File: config.mk
export PLATFORM = ihp-sg13g2
export DESIGN_NAME = pdm_multi
export DESIGN_NICKNAME = d
export VERILOG_FILES = /design/src/rtl/pdm_pkg.sv /design/src/rtl/pdm_chan.sv /design/src/rtl/pdm_multi.sv
export SDC_FILE = /design/constraint.sdc
export NUM_CORES = 1
export LEC_CHECK = 0
export ABC_AREA = 1
export BUFFER_PORTS_ARGS = -buffer_cell sg13g2_buf_2
export CAP_MARGIN = 30
export CELL_PAD_IN_SITES_DETAIL_PLACEMENT = 0
export CELL_PAD_IN_SITES_GLOBAL_PLACEMENT = 2
export CORE_MARGIN = 24
export CORE_UTILIZATION = 40
export DETAILED_ROUTE_END_ITERATION = 8
export PLACE_DENSITY = 0.8
export SETUP_SLACK_MARGIN = 0.15
export SLEW_MARGIN = 20
export SYNTH_ARGS = -nofsm -noshare
export SYNTH_HDL_FRONTEND = slang
export SYNTH_HIERARCHICAL = 1
export SYNTH_SLANG_ARGS = --single-unit
File: constraint.sdc
create_clock -name clk -period 3.5 [get_ports clk]
set_input_delay 0.7 -clock clk [delete_from_list [all_inputs] [get_ports clk]]
set_output_delay 0.7 -clock clk [all_outputs]
set_load 0.01 [all_outputs]
File: src/rtl/pdm_pkg.sv
// Shared types and constants for the multi-channel PDM modulator.
package pdm_pkg;

  typedef enum logic {
    PDM_ORD1 = 1'b0,
    PDM_ORD2 = 1'b1
  } pdm_mode_e;

  // Extra integrator bits above WIDTH so second-order loops have headroom before saturating.
  localparam int unsigned PDM_GUARD = 4;

endpackage

File: src/rtl/pdm_chan.sv
// One PDM channel: first-order accumulator or saturating second-order sigma-delta loop.
module pdm_chan
  import pdm_pkg::*;
#(
  parameter int unsigned WIDTH = 8
) (
  input  logic             clk,
  input  logic             reset_n,
  input  logic             tick,
  input  logic             clear,
  input  logic [WIDTH-1:0] x,
  input  pdm_mode_e        mode,
  output logic             pdm
);

  localparam int unsigned IW = WIDTH + PDM_GUARD;
  localparam int unsigned EW = IW + 2;
  localparam logic signed [EW-1:0] SAT_MAX = {{3{1'b0}}, {(IW-1){1'b1}}};
  localparam logic signed [EW-1:0] SAT_MIN = {{3{1'b1}}, {(IW-1){1'b0}}};

  logic        [WIDTH-1:0] acc;
  logic signed [IW-1:0]    i1, i2, i1_nx, i2_nx;
  logic        [WIDTH:0]   sum1;
  logic signed [EW-1:0]    fb, xs, i1_raw, i2_raw;

  function automatic logic signed [IW-1:0] sat(input logic signed [EW-1:0] v);
    if (v > SAT_MAX) return SAT_MAX[IW-1:0];
    if (v < SAT_MIN) return SAT_MIN[IW-1:0];
    return v[IW-1:0];
  endfunction

  // Next-state arithmetic for both orders; mode selects which one is committed on tick.
  always_comb begin
    sum1 = {1'b0, acc} + {1'b0, x};
    fb   = '0;
    if (pdm) fb[WIDTH] = 1'b1;
    xs     = $signed({{(EW-WIDTH){1'b0}}, x});
    i1_raw = EW'(i1) + xs - fb;
    i1_nx  = sat(i1_raw);
    i2_raw = EW'(i2) + EW'(i1_nx) - fb;
    i2_nx  = sat(i2_raw);
  end

  always_ff @(posedge clk or negedge reset_n) begin
    if (!reset_n) begin
      acc <= '0;
      i1  <= '0;
      i2  <= '0;
      pdm <= 1'b0;
    end else if (clear) begin
      acc <= '0;
      i1  <= '0;
      i2  <= '0;
      pdm <= 1'b0;
    end else if (tick) begin
      if (mode == PDM_ORD1) begin
        acc <= sum1[WIDTH-1:0];
        pdm <= sum1[WIDTH];
      end else begin
        i1  <= i1_nx;
        i2  <= i2_nx;
        pdm <= !i2_nx[IW-1] && (i2_nx != '0);
      end
    end
  end

endmodule

File: src/rtl/pdm_multi.sv
// Multi-channel PDM generator: shared tick divider, shadow/active register banks with tick-aligned commit.
module pdm_multi
  import pdm_pkg::*;
#(
  parameter int unsigned WIDTH    = 8,
  parameter int unsigned CHANNELS = 4,
  parameter int unsigned DIV_W    = 8,
  localparam int unsigned CW      = (CHANNELS > 1) ? $clog2(CHANNELS) : 1
) (
  input  logic                clk,
  input  logic                reset_n,
  input  logic                wr_en,
  input  logic [CW-1:0]       wr_chan,
  input  logic [WIDTH-1:0]    wr_data,
  input  logic                wr_mode,
  input  logic                commit,
  input  logic [DIV_W-1:0]    div,
  output logic [CHANNELS-1:0] pdm_out,
  output logic                tick,
  output logic                commit_pending
);

  logic [DIV_W-1:0]                cnt;
  logic [CHANNELS-1:0][WIDTH-1:0]  sh_data, sh_data_nx, act_data;
  logic [CHANNELS-1:0]             sh_mode, sh_mode_nx, act_mode, clr;
  logic                            apply;

  // Live compare against div so a reprogrammed period takes effect immediately.
  assign tick  = reset_n & (cnt == div);
  assign apply = tick & (commit_pending | commit);
  assign clr   = {CHANNELS{apply}} & (act_mode ^ sh_mode_nx);

  always_ff @(posedge clk or negedge reset_n) begin
    if (!reset_n)        cnt <= '0;
    else if (cnt >= div) cnt <= '0;
    else                 cnt <= cnt + DIV_W'(1);
  end

  // Same-cycle write is visible to a same-cycle commit through the _nx view.
  always_comb begin
    sh_data_nx = sh_data;
    sh_mode_nx = sh_mode;
    for (int unsigned c = 0; c < CHANNELS; c++) begin
      if (wr_en && (wr_chan == CW'(c))) begin
        sh_data_nx[c] = wr_data;
        sh_mode_nx[c] = wr_mode;
      end
    end
  end

  always_ff @(posedge clk or negedge reset_n) begin
    if (!reset_n) begin
      sh_data        <= '0;
      sh_mode        <= '0;
      act_data       <= '0;
      act_mode       <= '0;
      commit_pending <= 1'b0;
    end else begin
      sh_data <= sh_data_nx;
      sh_mode <= sh_mode_nx;
      if (apply) begin
        act_data <= sh_data_nx;
        act_mode <= sh_mode_nx;
      end
      commit_pending <= apply ? 1'b0 : (commit_pending | commit);
    end
  end

  for (genvar c = 0; c < CHANNELS; c++) begin : g_chan
    pdm_chan #(.WIDTH(WIDTH)) u_chan (
      .clk     (clk),
      .reset_n (reset_n),
      .tick    (tick),
      .clear   (clr[c]),
      .x       (act_data[c]),
      .mode    (pdm_mode_e'(act_mode[c])),
      .pdm     (pdm_out[c])
    );
  end

endmodule

# [Word level (Yosys, flattened, before mapping)]
# Index checks and enable logic that the tools add are counted.
[op_classes] add_sub_neg=21 n_lt_le_gt_ge=17 n_bitwise=5 mux=118 n_reduce_logical=33 n_eq_ne=8
[op_table] operator="$mux 12" n=56
[op_table] operator="$mux 8" n=17
[op_table] operator="$gt 14x12->1 const B" n=8
[op_table] operator="$lt 14x12->1 const B" n=8
[op_table] operator="$sub 14x10->14" n=8
[op_table] operator="$add 12x12->13" n=4
[op_table] operator="$add 12x9->13" n=4
[op_table] operator="$reduce_bool 12->1" n=4
[op_table] operator="$mux 1" n=45
[op_table] operator="$add 8x8->9" n=4
[op_table] operator="$reduce_and 2->1" n=8
[op_table] operator="$reduce_bool 2->1" n=8
[op_table] operator="$add 8x1->8 const B" n=1
[op_table] operator="$eq 8x8->1" n=1
[op_table] operator="$ge 8x8->1" n=1
[op_table] operator="$logic_and 1x1->1" n=8
[op_table] operator="$ne 2x1->1 const B" n=4
[op_table] operator="$and 4x4->4" n=1
[op_table] operator="$eq 2x2->1 const B" n=2
[op_table] operator="$logic_not 1->1" n=4
[op_table] operator="$xor 4x4->4" n=1
[op_table] operator="$and 1x1->1" n=2
[op_table] operator="$eq 2x1->1 const B" n=1
[op_table] operator="$logic_not 2->1" n=1
[op_table] operator="$or 1x1->1" n=1
[word_totals] ff_bits=213 output_inout_bits=6 inputBits=23 word_cells=230

# [Depth between registers and ports, before layout]
# Gate-level depths: netlist of the first run.
[logic_depth] word_depth=19 depth_mapped=44 depth_no_buf=43

# [Cells and area by module]
# The synthesis of the first run kept the hierarchy.
[modules_own_cells] mod="pdm_chan" instances=4 area_each_um2=4855.3 seq_area_each_um2=1616.6 cells_per_inst=392
[modules_own_cells] mod="pdm_multi" instances=1 area_each_um2=6745.9 seq_area_each_um2=3968.1 cells_per_inst=401

# [Worst setup path before layout of the first run]
# No wires, ideal clock.
[synth_timing] path_kind="register to register" startpoint="register act_data[0] (netlist name)" endpoint="register g_chan[0].u_chan.pdm" path_slack_ps=569 setup_ps=125 path_stages_with_launch=42 path_buffers=2 synth_period_minus_slack_ps=2931 required_ps=3375 arrival_ps=2806 path_cell_list="dfrbpq_1 > nand2_2 > nand2_1 > nand2_1 > nand2_2 > nand2_1 > nand2_2 > nand3_1 > nand2_2 > nand3_1 > nand2_2 > nand2_2 > nand2_2 > nand4_1 > buf_4 > nand2_2 > nor2_2 > o21ai_1 > (+6 left out) > nand2_2 > nand2_2 > nand2_2 > nand3_1 > nand2_1 > nand2b_1 > nand3_1 > nor2_2 > nand2_2 > nand2_2 > nand2_2 > buf_4 > o21ai_1 > nand2_1 > nor2_1 > nand2_1 > nand2_1 > a21oi_2"
[synth_via] elab_chain_len=19 word_cells_on_any_way=27 cone_classes="5 x add/sub; 4 x order compare; 15 x mux; 3 x reduce/logical"
[synth_lines] item="start: declaration" line="pdm_multi.sv:24" text="logic [CHANNELS-1:0][WIDTH-1:0] sh_data, sh_data_nx, act_data;"
[synth_lines] item="start signal: assignment" line="pdm_multi.sv:62" text="act_data <= sh_data_nx;"
[synth_lines] item="$add 12x9->13" line="pdm_chan.sv:38" text="i1_raw = EW'(i1) + xs - fb;"
[synth_lines] item="$sub 14x10->14" line="pdm_chan.sv:38"
[synth_lines] item="$lt 14x12->1" line="pdm_chan.sv:28" text="if (v < SAT_MIN) return SAT_MIN[IW-1:0];"
[synth_lines] item="$mux 1 (2 in series)" line="pdm_chan.sv:28"
[synth_lines] item="$mux 12" line="pdm_chan.sv:29" text="return v[IW-1:0];"
[synth_lines] item="$mux 12" line="pdm_chan.sv:28"
[synth_lines] item="$add 12x12->13" line="pdm_chan.sv:40" text="i2_raw = EW'(i2) + EW'(i1_nx) - fb;"
[synth_lines] item="$sub 14x10->14" line="pdm_chan.sv:40"
[synth_lines] item="$lt 14x12->1" line="pdm_chan.sv:28"
[synth_lines] item="$mux 1 (2 in series)" line="pdm_chan.sv:28"
[synth_lines] item="$mux 12" line="pdm_chan.sv:29"
[synth_lines] item="$mux 12" line="pdm_chan.sv:28"
[synth_lines] item="$reduce_bool 12->1 or $logic_not 1->1 (tied branches)" line="pdm_chan.sv:62" text="pdm <= !i2_nx[IW-1] && (i2_nx != '0);"
[synth_lines] item="$logic_and 1x1->1" line="pdm_chan.sv:62"
[synth_lines] item="$mux 1 *" line="pdm_chan.sv:56" text="if (mode == PDM_ORD1) begin"
[synth_lines] item="$mux 1 *" line="pdm_chan.sv:55" text="end else if (tick) begin"
[synth_lines] item="$mux 1 *" line="pdm_chan.sv:50" text="end else if (clear) begin"
[synth_lines] item="end signal: assignment" line="pdm_chan.sv:58" text="pdm <= sum1[WIDTH];"
[synth_lines] item="end signal: assignment" line="pdm_chan.sv:62"
[synth_lines] item="end: declaration" line="pdm_chan.sv:13" text="output logic pdm"
# Mark *: on every way between the ends. The rest lies on a longest branch, timed or not. The select of a mux whose other input is x is not followed.
# A chain may end at the register's enable or synchronous reset.

# [Worst setup path after layout of the first run]
[layout_timing] startpoint="register g_chan[0].u_chan.i1[0]" endpoint="register g_chan[0].u_chan.pdm"
[layout_via] elab_chain_len=19 word_cells_on_any_way=26 cone_classes="4 x add/sub; 4 x order compare; 15 x mux; 3 x reduce/logical"
[layout_lines] item="start: declaration" line="pdm_chan.sv:22" text="logic signed [IW-1:0] i1, i2, i1_nx, i2_nx;"
[layout_lines] item="start signal: assignment" line="pdm_chan.sv:60" text="i1 <= i1_nx;"
[layout_lines] item="$add 12x9->13 *" line="pdm_chan.sv:38"
[layout_lines] item="$sub 14x10->14 *" line="pdm_chan.sv:38"
[layout_lines] item="$lt 14x12->1" line="pdm_chan.sv:28"
[layout_lines] item="$mux 1 (2 in series)" line="pdm_chan.sv:28"
[layout_lines] item="$mux 12" line="pdm_chan.sv:29"
[layout_lines] item="$mux 12 *" line="pdm_chan.sv:28"
[layout_lines] item="$add 12x12->13 *" line="pdm_chan.sv:40"
[layout_lines] item="$sub 14x10->14 *" line="pdm_chan.sv:40"
[layout_lines] item="$lt 14x12->1" line="pdm_chan.sv:28"
[layout_lines] item="$mux 1 (2 in series)" line="pdm_chan.sv:28"
[layout_lines] item="$mux 12" line="pdm_chan.sv:29"
[layout_lines] item="$mux 12 *" line="pdm_chan.sv:28"
[layout_lines] item="$reduce_bool 12->1 or $logic_not 1->1 (tied branches)" line="pdm_chan.sv:62"
[layout_lines] item="$logic_and 1x1->1 *" line="pdm_chan.sv:62"
[layout_lines] item="$mux 1 *" line="pdm_chan.sv:56"
[layout_lines] item="$mux 1 *" line="pdm_chan.sv:55"
[layout_lines] item="$mux 1 *" line="pdm_chan.sv:50"
# Marked as above.

==> out/metrics.cfg, run 1 <==
[layout]
drive_gt1_frac=0.141
area_growth_pct=13.6
final_util=0.460
num-nets-final=2281
stdcell_count=2258
n_antenna_cell=0

[critical_path]
cp-end-kind=flip-flop
path_common_cell=buf_1
reg2regPathDepth=41
r2r_end=g_chan[0].u_chan/pdm
crit_fanout=5
slowest_stage=dfrbpq_2
reg2reg_from=g_chan[0].u_chan/i1[0]
arrival_ns=3.42
required_ns=3.69
start_kind=flip-flop
r2r_slack_ns=0.27
crit_type=flip-flop to flip-flop
slowest_delay_ns=0.20

[yosys]
synthMuxAreaShare=0
synth_comb_area_leader=simple AND/OR/NAND/NOR gates
synth_flop_cell=dfrbpq_1
synthSimpleGateAreaFrac=0.297
synth_seq_cells=213
synth_top_cells_by_area=dfrbpq_1 (40%), nand2_1 (13%), o21ai_1 (8.3%)
ys_seq_area_frac=0.399
synth_compound_area_frac=0.133
netlist_area_sq_um=26200
syn_avg_cell_area_sq_um=13.3
synth_xor_area_frac=0.0987
synth_cell_types=28
syn_inst=1969
yosysWarnings=7
synth_area_leader_cell=dfrbpq_1
yosysTopAreaCellShare=0.399
synth_nets=1992

[timing]
slew_headroom=0.774
slew_violations=0
fmaxAchievable_mhz=309
finalCritPeriodShare=0.924
hold_violations=0
drv_fanout=0
clock-skew-final_ns=0.0136
rsz0062_at_grt=true
tightestPinTransition_ns=0.567
finalSetupViolCount=0
finalCriticalPeriod_ns=3.23

[floorplanning]
num_tap_cells=0
num_rows=67
dieArea_sq_um=92300
die-height_microns=304
start_util=0.405
core_area_sq_um=64700
io_pins=29
die_x_microns=304

[route]
wirelength_microns=51200
routed_wire_length_per_instance_microns=22.7
vias=13000
avgViaCountPerCell=5.74
detail-route-antenna-nets=0
drcViolationCount=0
drt_iter0_drc=611
dr.pass1.iters=5

[grt]
grt_pass1_vias=13100
grt_overflow=0
antenna_found_initial=0
grt_usage=0.0700
grt_max_degree=9
grt_pass1_wl_microns=80300

[worst_hold_path]
worstHoldStart=g_chan[0].u_chan/acc[0]
holdPathStages=2
whs_endpoint=g_chan[0].u_chan/acc[0]
hold_class=flip-flop to flip-flop

[place]
gp_congestion=0.458
placed_cells=2094
hpwl_microns=39200
numPortBuffers=28

[clocking]
hold_buffers=0
clk_pin_slew_ns=0.03
clock_latency_ns=0.31
cts_made_buffers=32
cts_buffer_depth=3
htreeDepth=2
root_buffer=buf_8
cts.sinks=213
cts_tree=done

[job]
drv_cap=0

[power]
p_leak_nw=2310
powerDensity_nw_per_um2=462
ir_drop_v=0.0152

[run_status]
status=finished clean

-- report_power, final --
group	internal (mW)	total, mW	switching [mW]
clock	1.28	2.02	0.740
sequential	3.60	3.77	0.176
combinational	3.44	7.95	4.51
-- routing by layer --
metal	part of all wire	global-route usage	wire length, microns	vias up
Metal1	-	-	-	7031
Metal2	0.56	0.176	28900	5770
Metal3	0.42	0.110	21400	169
Metal4	0.019	0.000781	954	0
Metal5	0	0	0	-
-- cell usage in the layout, fill, tap and decap left out, types with 7 or more instances in the layout --
| master | netlist | final |
|---|---|---|
| buf_4 | 16 | 7 |
| inv_2 | 8 | 10 |
| xnor2_1 | 90 | 90 |
| o21ai_1 | 240 | 240 |
| nand2b_1 | 55 | 55 |
| a21o_1 | 52 | 52 |
| dfrbpq_2 | 0 | 28 |
| buf_8 | 6 | 13 |
| buf_1 | 26 | 245 |
| nand2_1 | 461 | 418 |
| buf_2 | 3 | 47 |
| and2_1 | 9 | 9 |
| a21oi_2 | 4 | 10 |
| nand2_2 | 100 | 143 |
| nor2_2 | 15 | 22 |
| xor2_1 | 88 | 88 |
| dfrbpq_1 | 213 | 185 |
| buf_16 | 0 | 28 |
| inv_1 | 226 | 224 |
| nor2b_1 | 27 | 26 |
| nand3_1 | 83 | 83 |
| nand4_1 | 45 | 45 |
| a21oi_1 | 63 | 57 |
| nor3_1 | 17 | 17 |
| nor2_1 | 102 | 95 |
-- metrics by stage --
step | hold WS [ns] | setup slack, ns | setup TNS [ns] | power [mW] | area, sq um
4_1_cts | 0.289 | 0.151 | 0 | 12.6 | 28500
3_3_place_gp | 0.277 | 0.122 | 0 | 10.5 | 26900
2_1_floorplan | 0.267 | 0.569 | 0 | 9.07 | 26200
3_5_place_dp | 0.281 | 0.0248 | 0 | 10.5 | 26900
6_report | 0.292 | 0.266 | 0 | 13.7 | 29700
5_1_grt | 0.302 | -0.0602 | -0.0703 | 14.8 | 29700
-- Yosys cell counts, types with 8 or more instances --
cell type / number
nor3_1: 17
buf_4: 16
buf_1: 26
nor2_1: 102
nand4_1: 45
a21oi_1: 63
o21ai_1: 240
a21o_1: 52
xor2_1: 88
xnor2_1: 90
nand2_2: 100
nor2b_1: 27
dfrbpq_1: 213
nand2b_1: 55
inv_1: 226
nand3_1: 83
nand2_1: 461
nor2_2: 15
and2_1: 9
inv_2: 8
-- layout make-up --
cell class / instances / area, sq um
Timing Repair Buffer: 306 / 2470
Fill cell: 4059 / 34900
Clock buffer: 34 / 1410
Inverter: 238 / 1340
Sequential cell: 213 / 10500
Multi-Input combinational cell: 1467 / 14000
-- worst max-delay path by stage --
stage | cells past startpoint | slack [ns] | end | startpoint
4_1_cts | 45 | 0.15 | g_chan[1].u_chan/pdm | g_chan[1].u_chan/i1[0]
2_1_floorplan | 41 | 0.57 | g_chan[0].u_chan/pdm | act_data[0]
6_report | 41 | 0.27 | g_chan[0].u_chan/pdm | g_chan[0].u_chan/i1[0]
3_3_place_gp | 40 | 0.12 | g_chan[3].u_chan/pdm | act_data[25]
3_5_place_dp | 40 | 0.02 | g_chan[3].u_chan/pdm | act_data[25]
5_1_grt | 41 | -0.06 | g_chan[0].u_chan/pdm | g_chan[0].u_chan/i1[0]
-- worst max-delay path: cells and delay by family (launching register included) --
family | cells | cell delay (ns)
buf+inv | 18 | 1.37
xor+xnor | 2 | 0.20
flops | 1 | 0.20
compound gates | 3 | 0.25
simple gates | 18 | 1.09
-- logic make-up (layout without fill, tap and decap cells) --
group	count (synthesis)	in the layout
and+or+nand+nor	930	930
DFF	213	213
AOI/OAI and AO/OA	359	359
buffers and inverters	289	578
xor gates and xnor gates	178	178
-- registers in the layout (all words and copies together) (netlist names) --
signal             flops
commit_pending         1
act_data              32
g_chan.u_chan/acc     32
g_chan.u_chan/pdm      4
g_chan.u_chan/i2      48
sh_mode                4
sh_data               32
g_chan.u_chan/i1      48
cnt                    8
act_mode               4
-- timing repair --
| action | 4_1_cts | 5_1_grt |
|---|---|---|
| setup buffers | 13 | 117 |
| gates resized for setup | 2 | 118 |
| pin swaps | 9 | 90 |
| setup endpoints to repair | 25 | 50 |
Note: power is estimated with default switching activity, not from simulation.
==> inputs of run 2 (changes only) <==
- clock period: 3.5 -> 3.59 ns (I/O delays scaled with it)
==> run 2 against run 1 <==
First-iteration DRC count shrank 8.0%; combinational power is 7.8% lower; register-to-register slack improved by 0.06 ns; clock skew about the same; die area unchanged; routed wire length shrank 1.6%; worst setup slack better by 0.061 ns; highest routed layer unchanged.
==> out/metrics.cfg, run 2 (synthesis results as in run 1) <==
[clocking]
cts_tree=done
cts_made_buffers=32
hold_buffers=0
cts.sinks=213
htreeDepth=2
cts_buffer_depth=3
clk_pin_slew_ns=0.03
root_buffer=buf_8
clock_latency_ns=0.31

[critical_path]
crit_fanout=4
path_depth=39
required_ns=3.77
slowest_delay_ns=0.19
start_kind=flip-flop
arrival_ns=3.44
r2r_slack_ns=0.33
path_common_cell=nand2_2
cp-end-kind=flip-flop
r2r_end=g_chan[1].u_chan/pdm
reg2reg_from=act_data[11]
crit_type=flip-flop to flip-flop
path_buf_inv=3
slowest_stage=dfrbpq_2
critPathTopFamily=simple AND/OR/NAND/NOR gates
reg2regPathDepth=39

[timing]
slew_headroom=0.831
hold_ws_ns=0.289
finalCritPeriodShare=0.909
worst_slack_ns=0.327
clock-skew-final_ns=0.0138
finalSetupViolCount=0
rsz0062_at_grt=true
drv_fanout=0
tightestPinTransition_ns=0.423
finalCriticalPeriod_ns=3.26
hold_violations=0
fmaxAchievable_mhz=306
tns_ns=0
slew_violations=0

[grt]
grt_pass1_wl_microns=78800
grt_pass1_vias=12700
grt_overflow=0
antenna_found_initial=0
grt_usage=0.0692
grt_max_degree=9

[place]
numPortBuffers=28
placed_cells=2087
hpwl_microns=39000
dp_slack_ns=-0.0432
placed_area_sq_um=26900
gp_congestion=0.458

[layout]
drive_gt1_frac=0.135
final_common_cell=nand2_1
area_growth_pct=12.4
fillers=4080
stdcell_count=2227
n_antenna_cell=0
num-nets-final=2250
multi_input_area_sq_um=14000
reg_top3=g_chan.u_chan/i1 x48, g_chan.u_chan/i2 x48
seqCellArea_sq_um=10500
final_cell_area_sq_um=29400
final_util=0.455
layout_common_cells=nand2_1 (435), o21ai_1 (240), inv_1 (224)

[floorplanning]
num_rows=67
start_util=0.405
num_tap_cells=0
io_pins=29
die_x_microns=304
core_area_sq_um=64700
dieArea_sq_um=92300
die-height_microns=304

[power]
combPwrFrac=0.564
p_leak_nw=2330
power.share.switching=0.396
p_seq_frac=0.284
powerDensity_nw_per_um2=442
internal_power_mw=7.84
total_power_mw=13.0
p_clk_frac=0.152
p_sw_mw=5.15
ir_drop_v=0.0155

[route]
vias=12800
routed_wire_length_per_instance_microns=22.6
drcViolationCount=0
dr.pass1.iters=4
avgViaCountPerCell=5.74
drt_iter0_drc=562
wirelength_microns=50400
detail-route-antenna-nets=0

[run_status]
status=finished clean

[worst_hold_path]
worstHoldStart=g_chan[0].u_chan/acc[0]
holdPathStages=2
whs_endpoint=g_chan[0].u_chan/acc[0]
hold_class=flip-flop to flip-flop

[job]
drv_cap=0

==> run 2: cell count changes in the layout (fill, tap and decap cells not counted), sizes merged <==
cell / delta
buf: -31
==> run 2: worst max path at each step <==
stage | slack, ns | to | from
finish | 0.33 | g_chan[1].u_chan/pdm | act_data[11]
global route | 0.03 | g_chan[1].u_chan/pdm | act_data[10]
CTS | 0.13 | g_chan[1].u_chan/pdm | act_data[10]
detailed placement | -0.04 | g_chan[1].u_chan/pdm | act_data[9]
global placement | -0.04 | g_chan[1].u_chan/pdm | act_data[10]
floorplan | 0.66 | g_chan[0].u_chan/pdm | act_data[0]
==> run 2: routing by layer <==
metal   up-vias  routed length [microns]  global-route usage
Metal1     6968                        -                   -
Metal2     5711                    28600               0.176
Metal3      101                    21300               0.108
Metal4        0                      541                   0
Metal5        -                        0                   0
==> run 2: final cells by class <==
| class | instances | area share |
|---|---|---|
| multi-input combinational | 1467 | 0.475 |
| timing repair buffer | 275 | 0.0750 |
| sequential | 213 | 0.357 |
| clock buffer | 34 | 0.0480 |
| inverter | 238 | 0.0455 |
==> run 2: repair_timing <==
item / CTS / global route
endpoints found under the setup margin: 18 / 49
pin swaps: 0 / 68
gates resized for setup: 0 / 96
endpoints found under the hold margin: 0 / 0
setup buffers: 8 / 98
==> run 2: power groups by stage <==
stage,registers (mW),clock network [mW],logic (mW)
4_1_cts,3.68,2.01,6.49
5_1_grt,3.72,2.10,8.19
3_5_place_dp,3.71,0,6.46
2_1_floorplan,3.66,0,5.18
6_report,3.68,1.97,7.33
3_3_place_gp,3.70,0,6.45
==> run 2: worst min-delay path, cell delays in order, from the launching register on <==
cell	delay, ns
dfrbpq_1	0.18
a21oi_1	0.05
nor2_1	0.03
==> inputs of run 3 (changes only) <==
- CTS_BUF_LIST: not set -> sg13g2_buf_16
- SLEW_MARGIN: 20 -> 40
==> run 3 against run 2 <==
Sequential share of layout area fell by 0.14 points; global-route usage about the same; via count barely moved; sequential power barely moved; clock power rose by 6%; clock skew down 0.0059 ns; highest routed layer unchanged; routed wire length is 0.33% higher; worst setup slack better by 0.0030 ns; clock-buffer cell count is 1 lower; critical path type unchanged; largest cell class unchanged.
==> out/metrics.cfg, run 3 (synthesis results as in run 1) <==
[layout]
fillers=4075
final_util=0.456
layout_common_cells=nand2_1 (436), o21ai_1 (240), inv_1 (225)
reg_top3=g_chan.u_chan/i1 x48, g_chan.u_chan/i2 x48
area_growth_pct=12.8
final_common_cell=nand2_1
num-nets-final=2253
n_antenna_cell=0
seqCellArea_sq_um=10500
multi_input_area_sq_um=13900
drive_gt1_frac=0.133
final_cell_area_sq_um=29500

[route]
dr.pass1.iters=4
avgViaCountPerCell=5.73
drcViolationCount=0
drt_iter0_drc=537
wirelength_microns=50600
detail-route-antenna-nets=0
vias=12800
routed_wire_length_per_instance_microns=22.7

[clocking]
cts_made_buffers=32
clk_pin_slew_ns=0.03
htreeDepth=2
cts.sinks=213
cts_buffer_depth=3
hold_buffers=0
cts_tree=done
clock_latency_ns=0.25
root_buffer=buf_16

[critical_path]
slowest_stage=dfrbpq_2
critPathTopFamily=simple AND/OR/NAND/NOR gates
cp-end-kind=flip-flop
arrival_ns=3.39
crit_fanout=4
slowest_delay_ns=0.19
start_kind=flip-flop
crit_type=flip-flop to flip-flop
path_buf_inv=2
path_common_cell=nand2_2
required_ns=3.72

[job]
drv_cap=0

[place]
placed_area_sq_um=26900
hpwl_microns=39000
gp_congestion=0.458
numPortBuffers=28

[power]
powerDensity_nw_per_um2=444
p_leak_nw=2320
ir_drop_v=0.0156

[timing]
slew_headroom=0.833
rsz0062_at_grt=true
tightestPinTransition_ns=0.418
finalCritPeriodShare=0.908
slew_violations=0
fmaxAchievable_mhz=307
clock-skew-final_ns=0.00786
hold_violations=0
finalSetupViolCount=0
finalCriticalPeriod_ns=3.26
drv_fanout=0

[floorplanning]
die-height_microns=304
num_rows=67
core_area_sq_um=64700
num_tap_cells=0
dieArea_sq_um=92300
die_x_microns=304
io_pins=29
start_util=0.405

[grt]
grt_usage=0.0692
grt_pass1_wl_microns=78800
grt_overflow=0
grt_max_degree=9
grt_pass1_vias=12700
antenna_found_initial=0

[worst_hold_path]
hold_class=flip-flop to flip-flop

[run_status]
status=finished clean

## run 3: per-stage QoR
step	setup TNS [ns]	total power [mW]	hold WS, ns	instances	setup WS (ns)
final	0	13.1	0.288	2230	0.330
after global routing	0	14.1	0.303	2230	0.0371
after CTS	0	12.3	0.289	2129	0.130
after detailed placement	-0.0432	10.2	0.281	2087	-0.0432
after global placement	-0.0425	10.2	0.276	2087	-0.0425
after floorplan	0	8.84	0.267	1969	0.659
## run 3: path summary, 6_finish.rpt
kind,startpoint,end,slack [ns],cells past startpoint
min in group asynchronous,reset_n,act_data[11],0.97,2
min,g_chan[0].u_chan/acc[0],g_chan[0].u_chan/acc[0],0.29,2
max in group asynchronous,reset_n,g_chan[2].u_chan/i1[4],1.70,6
min reg2reg,g_chan[0].u_chan/acc[0],g_chan[0].u_chan/acc[0],0.29,2
max reg2reg,act_data[11],g_chan[1].u_chan/pdm,0.33,40
max,act_data[11],g_chan[1].u_chan/pdm,0.33,40
## run 3: final cells by class
type | count | area share
Inverter | 238 | 0.0453
Clock inverter | 1 | 0.000369
Timing Repair Buffer | 278 | 0.0755
Clock buffer | 33 | 0.0507
Multi-Input combinational cell | 1467 | 0.473
Sequential cell | 213 | 0.355
## run 3: metal layers
metal	global-route usage	wire length [microns]	vias up	share of wire
Metal4	0	303	0	0.0060
Metal5	0	0	-	0
Metal1	-	-	6976	-
Metal3	0.108	21400	95	0.42
Metal2	0.176	28900	5712	0.57
## run 3: where the power goes
part	total (mW)	internal (mW)	switching [mW]
logic	7.34	3.09	4.25
clock network	2.08	1.34	0.739
registers	3.69	3.51	0.176
## run 3: repair_timing
action | in CTS | in global routing
setup buffers | 8 | 101
setup endpoints to repair | 18 | 49
gates resized for setup | 0 | 92
pin swaps | 0 | 72
## run 3: tightest hold or removal path: cells and delay by family, from the launching register on
family / cells / cell delay, ns
and+or+nand+nor: 1 / 0.03
AOI/OAI and AO/OA: 1 / 0.05
DFF: 1 / 0.18
